`src/rtl/bitbal_pkg.sv`:
```
// Shared types and helpers for the bit-balance scheduler.
// Optional balanced flag is enabled by defining BITBAL_FLAG_EN.
package bitbal_pkg;

  typedef enum logic [1:0] {
    IDLE = 2'd0,
    EXEC = 2'd1,
    RESP = 2'd2
  } state_t;

  localparam int DATA_W_DEF = 8;
  localparam int CNT_W_DEF  = $clog2(DATA_W_DEF + 1);

  function automatic int next_ptr(input int ptr, input int n);
    return (ptr + 1 >= n) ? 0 : ptr + 1;
  endfunction

  // Words up to 64 bits are zero-extended by the caller.
  function automatic int popcount(input logic [63:0] w);
    int c;
    c = 0;
    for (int i = 0; i < 64; i++) begin
      c = c + (w[i] ? 1 : 0);
    end
    return c;
  endfunction

endpackage

```
`src/rtl/bitbal_core.sv`:
```
// Registered popcount core: count follows the set-bit total of a with one cycle of latency.
module bitbal_core
  import bitbal_pkg::*;
#(
  parameter int DATA_W = DATA_W_DEF,
  parameter int CNT_W  = $clog2(DATA_W + 1)
) (
  input  logic              clk,
  input  logic              reset,
  input  logic [DATA_W-1:0] a,
  output logic [CNT_W-1:0]  count
);

  always_ff @(posedge clk) begin
    if (!reset) begin
      count <= '0;
    end else begin
      count <= CNT_W'(popcount(64'(a)));
    end
  end

endmodule

```
`src/rtl/bitbalancer_sched.sv`:
```
// Round-robin scheduler sharing one popcount core among NREQ requesters.
// Define BITBAL_FLAG_EN to build the registered balanced flag on rsp_bal.
module bitbalancer_sched
  import bitbal_pkg::*;
#(
  parameter int NREQ   = 4,
  parameter int DATA_W = DATA_W_DEF,
  parameter int CNT_W  = $clog2(DATA_W + 1),
  parameter int ID_W   = $clog2(NREQ)
) (
  input  logic                   clk,
  input  logic                   reset,
  input  logic [NREQ-1:0]        req_valid,
  input  logic [NREQ*DATA_W-1:0] req_data,
  output logic [NREQ-1:0]        req_ready,
  output logic                   rsp_valid,
  input  logic                   rsp_ready,
  output logic [CNT_W-1:0]       rsp_count,
  output logic [ID_W-1:0]        rsp_id,
  output logic                   rsp_bal,
  output logic                   busy
);

  state_t            state;
  logic [ID_W-1:0]   rr_ptr;
  logic [ID_W-1:0]   win;
  logic [ID_W-1:0]   idx;
  logic [ID_W-1:0]   id_q;
  logic [DATA_W-1:0] data_q;
  logic              found;
  logic              accept;

  // Search from rr_ptr upward with wrap; first valid requester wins.
  always_comb begin
    found = 1'b0;
    win   = '0;
    idx   = '0;
    for (int k = 0; k < NREQ; k++) begin
      idx = ID_W'((int'(rr_ptr) + k) % NREQ);
      if (!found && req_valid[idx]) begin
        found = 1'b1;
        win   = idx;
      end
    end
  end

  // Grants are suppressed while reset is asserted so nothing looks accepted.
  assign accept    = found && (state == IDLE) && reset;
  assign req_ready = accept ? (NREQ'(1) << win) : '0;

  always_ff @(posedge clk) begin
    if (!reset) begin
      state  <= IDLE;
      rr_ptr <= '0;
      data_q <= '0;
      id_q   <= '0;
    end else begin
      case (state)
        IDLE: begin
          if (accept) begin
            data_q <= req_data[win*DATA_W +: DATA_W];
            id_q   <= win;
            rr_ptr <= ID_W'(next_ptr(int'(win), NREQ));
            state  <= EXEC;
          end
        end
        EXEC:    state <= RESP;
        RESP:    if (rsp_ready) state <= IDLE;
        default: state <= IDLE;
      endcase
    end
  end

  bitbal_core #(
    .DATA_W(DATA_W),
    .CNT_W (CNT_W)
  ) u_core (
    .clk  (clk),
    .reset(reset),
    .a    (data_q),
    .count(rsp_count)
  );

  assign rsp_valid = (state == RESP);
  assign rsp_id    = id_q;
  assign busy      = (state != IDLE);

`ifdef BITBAL_FLAG_EN
  logic bal_q;

  // Tracks the core register on the same edges, so flag and count stay aligned.
  always_ff @(posedge clk) begin
    if (!reset) begin
      bal_q <= 1'b0;
    end else begin
      bal_q <= (popcount(64'(data_q)) == DATA_W / 2);
    end
  end

  assign rsp_bal = bal_q;
`else
  assign rsp_bal = 1'b0;
`endif

endmodule

```
`config.mk`:
```
export PLATFORM = asap7
export DESIGN_NAME = bitbalancer_sched
export DESIGN_NICKNAME = d
export VERILOG_FILES = /design/src/rtl/bitbal_pkg.sv /design/src/rtl/bitbal_core.sv /design/src/rtl/bitbalancer_sched.sv
export SDC_FILE = /design/constraint.sdc
export NUM_CORES = 1
export LEC_CHECK = 0
export BUFFER_PORTS_ARGS = -buffer_cell BUFx4_ASAP7_75t_R
export CAP_MARGIN = 40
export CORE_MARGIN = 1.2
export CORE_UTILIZATION = 56
export CORNER = BC
export CTS_BUF_LIST = BUFx4_ASAP7_75t_R
export DETAILED_ROUTE_END_ITERATION = 8
export PLACE_DENSITY = 0.95
export SYNTH_ARGS = -nofsm -noshare
export SYNTH_HDL_FRONTEND = slang
export SYNTH_SLANG_ARGS = --single-unit
```
`constraint.sdc`:
```
# times in ps, capacitances in fF
create_clock -name clk -period 480 [get_ports clk]
set_input_delay 24 -clock clk [delete_from_list [all_inputs] [get_ports clk]]
set_output_delay 24 -clock clk [all_outputs]
set_load 10 [all_outputs]
```
[Word level (Yosys, flattened, before mapping)]
Cells that the tools add are included.
Word-level totals
  bits of input ports: 39
  word-level logic and storage cells: 68
  output and inout port bits: 13
  bits in registers: 18
Operators by class
  multiplexer cells: 29
  add/sub/neg operators: 11
  shift operators: 2
  order comparisons: 5
  reduce and logical (&&, ||, !) cells: 12
  equal/unequal tests: 4
Operators by type and width (count)
  $shiftx 32x6->8: 1
  $add 4x4->4: 7
  $mux 1: 16
  $mux 2: 7
  $lt 2x3->1 const B: 4
  $bmux 1 s2: 4
  $pmux 2 s3: 1
  $logic_and 1x1->1: 5
  $add 2x2->2 const B: 2
  $mux 4: 1
  $reduce_and 2->1: 2
  $shl 1x2->4 const A: 1
  $add 2x1->3 const B: 1
  $ge 3x3->1 const B: 1
  $logic_not 1->1: 3
  $add 2x1->2 const B: 1
  $eq 2x1->1 const B: 1
  $eq 2x2->1 const B: 1
  $logic_not 2->1: 1
  $ne 2x1->1 const B: 1
  $ne 2x2->1 const B: 1
  $reduce_bool 2->1: 1

[Depth between registers and ports, before layout]
Gate-level depths: netlist (run 1).
  word-level depth: 16
  depth in mapped cells: 10
  depth with buffers taken out: 10

[Hierarchy]
Synthesis (run 1) repeated with hierarchy kept, for this count alone.
Unflattened totals
  cells, all modules: 159
  area total of the unflattened synthesis: 18.415 µm²
By module, submodules not included
  bitbalancer_sched: cells an instance 127, sequential area each 4.082 µm², area each 14.697 µm², times used 1
  bitbal_core: cells an instance 32, sequential area each 1.166 µm², area each 3.718 µm², times used 1

[Worst setup path before layout (run 1)]
OpenSTA, ideal clock, no wires.
  kind: reg2reg
  from: reg data_q[1]
  to: reg u_core.count[2]
  period minus slack after synthesis: 294.3 ps
  library setup time: 12.8 ps
  cell stages (with the launch flop): 11
  path slack: 185.7 ps
  arrival: 281.6 ps
  path buffers: 0
  cell sequence: DFFHQNx1 > FAx1 > FAx1 > INVx1 > FAx1 > INVx1 > FAx1 > OR3x1 > INVx1 > AND3x1 > AOI211x1
Between the ends
  cells in the longest elaborated chain, start to end: 8
RTL lines
  start: declaration: line bitbalancer_sched.sv:29  | logic [DATA_W-1:0] data_q;
  start signal: assignment: line bitbalancer_sched.sv:61  | data_q <= req_data[win*DATA_W +: DATA_W];
  $mux 1: line bitbal_pkg.sv:23  | c = c + (w[i] ? 1 : 0);
  $add 4x4->4 (7 in series): line bitbal_pkg.sv:23
  end signal: assignment: line bitbal_core.sv:18  | count <= CNT_W'(popcount(64'(a)));
  end: declaration: line bitbal_core.sv:11  | output logic [CNT_W-1:0] count
Every way passes these cells.
A chain may end at the register's enable or synchronous reset.

[Worst setup path after layout (run 1)]
Same ends and word-level chain as after synthesis.

==> impl_metrics.toml, run 1 <==
[routing]
vias = 1489
avgRoutedWirePerCell_um = 1.61
antenna_left = 0
drt-pass1-iter-count = 2
drt_iter0_drc = 33
via_per_inst = 6.15
totalWireLength_um = 389
drc = 0

[die]
dieHeight_um = 8.01
io_pins = 52
start_util_pct = 58.7
die_w_um = 8.01
core_um2 = 30.0
die_area_um2 = 64.2
rows = 20

[synthesis]
ys_seq_area_share_pct = 29.8
post_synth.cell_area_avg_um2 = 0.113
syn-cell-area_um2 = 17.6
yosysTopAreaCell = "DFFHQNx1"
async_reset_ff_share_pct = 0
synth.area.top_cells = "DFFHQNx1 (30%), AND2x2 (11%), OR3x1 (7.4%)"
yosys.cell_types.count = 26
syn_inst = 156
syn-num-nets = 199
ys_seq_elements = 18
synth_top_flop_cell = "DFFHQNx1"
ys_warn_count = 1
synth_top_area_share_pct = 29.8

[power]
p_per_area_nw_per_um2 = 11200
irDropWorstVdd_uv = 6310
power_uw = 266
leakagePower_uw = 0.0154

[placement]
gp_congestion = 0.534
portBuffers = 50
dp_hpwl_um = 331
dp_slack_ps = 165
dp.cells = 238

[sta]
setup_tns_ps = 0
drv_slew = 0
hold_violations = 0
max_slew.worst_pin.slew_ps = 159
slew_headroom_pct = 50.4
period_share_pct = 64.7
skew_ps = 1.80
fmax_mhz = 3220
rsz0062_at_grt = "no"
min_period_ps = 311
setup_viol_count_final = 0
fin_ws_ps = 169

[clock_network]
htreeDepth = 1
post-cts-setup-buffer-count = 0
clk_path_buf_depth = 2
ctsResizeCount = 0
clk_pin_slew_ps = 17
holdBufCountCts = 0
cts_tree = "built"
cts_buffers = 3
clk_latency_ps = 39
clockRootBuffer = "BUFx4"
cts_sinks = 18

[global_routing]
grt_usage_pct = 7.60
grt_use_m3_pct = 14.6
grtUsagem2_pct = 14.3
overflow = 0
grt_max_degree = 21
m4_usage_pct = 3.78
grt_pass1_vias = 1497
grt_busiest_layer = "M3"
grt_pass1_wl_um = 650

[worst_setup_path]
crit_required_ps = 516
critPathArrivalTime_ps = 347
cp-start-kind = "flip-flop"
regToRegSetupSlack_ps = 169
critPathCaptureType = "flip-flop"
max_stage_delay_ps = 59
crit_slowest_cell = "FAx1"
cpMostUsedCell = "FAx1"
cp_max_fo = 3
path_cells = "FAx1, FAx1, INVx1, FAx1, INVx1, FAx1, OR3x1, INVx1, AND3x1, AOI211x1"
path_class = "flip-flop to flip-flop"

[cells_and_area]
fin_nets = 246
synthToLayoutAreaGrowth_pct = 34.3
post-route-util_pct = 78.9
stdcell_count = 242
diodes = 0
drive_gt1_share_pct = 44.1

[outcome]
status = "completed"

[hold_path]
hold_path.class = "input port to flip-flop"

[run]
cap_violations = 0
-- final cells by class --
| cell class | count | area, um2 |
|---|---|---|
| fillers | 176 | 6.34 |
| clock inverters | 1 | 0.0583 |
| flip-flops and latches | 18 | 5.25 |
| repair buffers | 50 | 5.10 |
| tie cells | 1 | 0.0437 |
| clock buffers | 3 | 0.306 |
| inverters | 29 | 1.31 |
| multi-input cells | 100 | 10.5 |
| well taps | 40 | 1.17 |
-- synth_stat cells (2+ instances only) --
master    number
AND2x2        22
AND3x1        11
AND4x1         4
AO21x1        10
AO221x1        4
AO32x1         6
AOI21x1        2
BUFx2          8
DFFHQNx1      18
FAx1           4
INVx1         28
NAND2x1        5
OA211x2        4
OA21x2         3
OAI21x1        2
OR3x1         15
-- report_power, final --
group	leakage [uW]	switching, uW	internal, uW	total (uW)
Combinational	0.0122	78.7	68.9	148
Sequential	0.00290	7.59	76.0	83.6
Clock	0.000261	19.2	15.7	34.9
-- sequential cells by signal, indices dropped and copies added, names as in the netlist --
| name | flops |
|---|---|
| data_q | 8 |
| u_core.count | 4 |
| rr_ptr | 2 |
| rsp_id | 2 |
| state | 2 |
-- path summary, 6_finish.rpt --
check | from | to | depth (start not counted)
max | data_q[1] | u_core.count[2] | 10
min | rsp_ready | state[1] | 3
min reg2reg | rsp_id[0] | rsp_id[0] | 2
max reg2reg | data_q[1] | u_core.count[2] | 10
-- critical path, delay by kind of cell, from the launching register on --
kind | cells | cell delay, ps
compound gates | 1 | 9
fa+ha+maj | 4 | 160
buf+inv | 3 | 38
flops | 1 | 46
simple gates | 2 | 53
-- metrics by stage --
step	area, um2	hold WS [ps]
final	23.7	6.48
after global routing	23.7	6.29
after CTS	23.7	6.32
after detailed placement	23.3	43.6
after global placement	23.3	43.4
after floorplan	17.6	31.9
-- kinds of logic after synthesis --
logic type,Yosys count,synth area share (%)
other cells,1,0.248
compound gates,34,22.2
buf+inv,37,10.7
flops,18,29.8
fa+ha+maj,4,4.63
xor+xnor,2,1.82
simple gates,60,30.6
-- per-layer routing --
layer	vias to the layer above	routed length [um]
M5	0	35
M2	749	125
M6	0	0
M1	610	-
M3	98	182
M7	-	0
M4	32	45
-- layout by cell type, fill, tap and decap left out, types with 2 or more instances in the layout --
cell type,n
AND2x2,22
AND3x1,11
AND4x1,4
AO21x1,10
AO221x1,4
AO32x1,6
AOI21x1,2
BUFx4,53
DFFHQNx1,18
FAx1,4
INVx1,28
NAND2x1,5
OA211x2,4
OA21x2,3
OAI21x1,2
OR3x1,15
Note: power is estimated with default switching activity, not from simulation.
==> run 2: changes to the inputs <==
--- a/config.mk
+++ b/config.mk
@@ -5,14 +5,15 @@
 export SDC_FILE = /design/constraint.sdc
 export NUM_CORES = 1
 export LEC_CHECK = 0
+export ABC_AREA = 1
 export BUFFER_PORTS_ARGS = -buffer_cell BUFx4_ASAP7_75t_R
 export CAP_MARGIN = 40
 export CORE_MARGIN = 1.2
-export CORE_UTILIZATION = 56
+export CORE_UTILIZATION = 50
 export CORNER = BC
 export CTS_BUF_LIST = BUFx4_ASAP7_75t_R
 export DETAILED_ROUTE_END_ITERATION = 8
-export PLACE_DENSITY = 0.95
+export PLACE_DENSITY = 0.87
 export SYNTH_ARGS = -nofsm -noshare
 export SYNTH_HDL_FRONTEND = slang
 export SYNTH_SLANG_ARGS = --single-unit
==> constraint.sdc (replaced) <==
# times in ps, capacitances in fF
create_clock -name clk -period 280 [get_ports clk]
set_input_delay 14 -clock clk [delete_from_list [all_inputs] [get_ports clk]]
set_output_delay 14 -clock clk [all_outputs]
set_load 10 [all_outputs]
==> run 2 against run 1 <==
The flow now finishes with violations (negative setup slack). Total power rose to 3.9 times the previous value. Cell area rose by 47%. Clock power rose by 68%. Register-to-register slack got worse by 190 ps. Cell count rose by 45%. Die area rose by 37%. Critical path depth rose by 1. Critical path type unchanged. Critical endpoint is now u_core.count[3]. Largest power group unchanged.
==> impl_metrics.toml, run 2 <==
[synthesis]
ys_warn_count = 1
synth_top_area_share_pct = 21.5
post_synth.cell_area_avg_um2 = 0.112
synth_top_flop_cell = "DFFHQNx1"
yosys-top-cells-count = "INVx1 (36), NOR2x1 (31), OAI21x1 (30)"
ys_seq_elements = 18
synth.most_common_cell = "INVx1"
syn-cell-area_um2 = 24.4
syn_inst = 218
ys_seq_area_share_pct = 21.5
yosysTopAreaCell = "DFFHQNx1"
yosys.cell_types.count = 31
synth.area.top_cells = "DFFHQNx1 (21%), OAI21x1 (14%), NOR2x1 (11%)"
async_reset_ff_share_pct = 0
syn-num-nets = 261

[cells_and_area]
final_area_um2 = 34.9
regArea_um2 = 5.25
fillers = 222
post-route-util_pct = 74.8
diodes = 0
multiInputGateArea_um2 = 16.9
reg_top3 = "data_q (8), u_core.count (4)"
drive_gt1_share_pct = 43.7
stdcell_count = 350
synthToLayoutAreaGrowth_pct = 42.9
regMostFlops = "data_q"
fin_nets = 344
largest_register_ffs = 8
final_common_cell = "BUFx4"
final_cell_mix = "BUFx4 (49), INVx1 (33), OAI21x1 (30), NOR2x1 (29), BUFx3 (24)"

[die]
rows = 25
die_area_um2 = 88.1
die_w_um = 9.39
start_util_pct = 52.3
core_um2 = 46.7
io_pins = 52
dieHeight_um = 9.39

[sta]
fmax_mhz = 3360
min_period_ps = 298
max_slew.worst_pin.slew_ps = 54.1
hold_violations = 0
skew_ps = 1.78
fin_ws_ps = -17.8
period_share_pct = 106
rsz0062_at_grt = "yes"
setup_viol_count_final = 3
slew_headroom_pct = 83.1
drv_slew = 0

[outcome]
violations = "negative setup slack"
status = "complete, but fails checks"

[routing]
drt-pass1-iter-count = 2
totalWireLength_um = 532
via_per_inst = 5.83
drt_iter0_drc = 51
vias = 2041
antenna_left = 0
drc = 0
avgRoutedWirePerCell_um = 1.52

[power]
p_per_area_nw_per_um2 = 29900
power.share.sequential_pct = 17.8
swShare_pct = 48.8
power.switching_uw = 510
p_int_uw = 535
power_uw = 1040
comb_power_share_pct = 76.6
leakagePower_uw = 0.0236
p_clk_share_pct = 5.6
irDropWorstVdd_uv = 6680

[worst_setup_path]
critPathArrivalTime_ps = 329
cp-start-kind = "flip-flop"
crit_required_ps = 311
critPathCaptureType = "flip-flop"
path_class = "flip-flop to flip-flop"
cp_max_fo = 3

[clock_network]
clk_path_buf_depth = 2
htreeDepth = 1
cts_buffers = 3
clk_latency_ps = 38
clk_pin_slew_ps = 16
cts_tree = "built"
clockRootBuffer = "BUFx4"
cts_sinks = 18

[placement]
dp_hpwl_um = 388
dp.cells = 318
portBuffers = 50
gp_congestion = 0.540
placed_area_um2 = 30.9

[global_routing]
grt_pass1_vias = 1966
grt_usage_pct = 6.91
overflow = 0
grt_pass1_wl_um = 813
grt_max_degree = 19

[hold_path]
hold_path.class = "input port to flip-flop"

[run]
cap_violations = 0
-- run 2: stage by stage --
| step | hold WS, ps | setup WS (ps) | TNS (ps) |
|---|---|---|---|
| floorplan | 14.0 | -0.361 | -0.361 |
| global placement | 35.9 | -3.35 | -5.79 |
| detailed placement | 35.6 | -15.0 | -30.9 |
| CTS | 4.65 | -6.04 | -15.6 |
| global route | 4.19 | -28.1 | -82.3 |
| finish | 3.76 | -17.8 | -40.4 |
-- run 2: cells by family (layout without fill, tap and decap cells) --
kind of cell	Yosys count	count (layout)	synth area share [%]
AO/OA/AOI/OAI	59	59	28.4
XOR/XNOR	2	2	1.43
adder cells (fa/ha/maj)	4	4	3.34
buffers and inverters	48	130	11.9
flip-flops	18	18	21.5
other	1	1	0.179
AND/OR/NAND/NOR	86	86	33.2
-- run 2: power groups by stage --
stage                     Clock, uW  Combinational (uW)  Sequential [uW]
final                          58.6                 800              186
after global routing           61.6                 832              188
after CTS                      57.9                 740              185
after detailed placement          0                 676              189
after global placement            0                 670              188
after floorplan                   0                 574              182
-- run 2: repair_timing --
item                       4_1_cts  5_1_grt
resized for setup               13       20
setup buffers                   13        8
hold buffers                     6        0
gates cloned                     1        0
pin swaps                       13       19
setup endpoints to repair        6        7
hold endpoints to repair         6        0
-- run 2: routing by layer --
layer / track usage [%] / up-vias / routed length [um]
M7: 0 / - / 0
M5: 2.79 / 0 / 24
M3: 13.0 / 129 / 257
M1: - / 836 / -
M2: 15.7 / 1054 / 196
M4: 2.13 / 22 / 53
M6: 0 / 0 / 0
-- run 2: critical path: stages, from the launching register on --
cell,delay (ps)
DFFHQNx1,45
FAx1,57
FAx1,39
INVx1,14
FAx1,16
INVx1,14
FAx1,42
INVx1,12
AND2x2,20
NAND3x1,8
BUFx3,15
NOR2x1,6
-- run 2: cell type report --
class,count,area share [%]
Clock buffer,3,0.878
Clock inverter,1,0.167
Inverter,38,5.22
Multi-Input combinational cell,151,48.3
Sequential cell,18,15.0
Tap cell,50,4.18
Tie cell,1,0.125
Timing Repair Buffer,88,26.1
-- run 2: worst paths after layout --
path           startpoint         endpoint  slack (ps)  depth (start not counted)
max             data_q[1]  u_core.count[3]         -18                         11
min reg2reg     data_q[5]        data_q[5]          47                          2
min          req_data[25]        data_q[1]           4                          5
max reg2reg     data_q[1]  u_core.count[3]         -18                         11
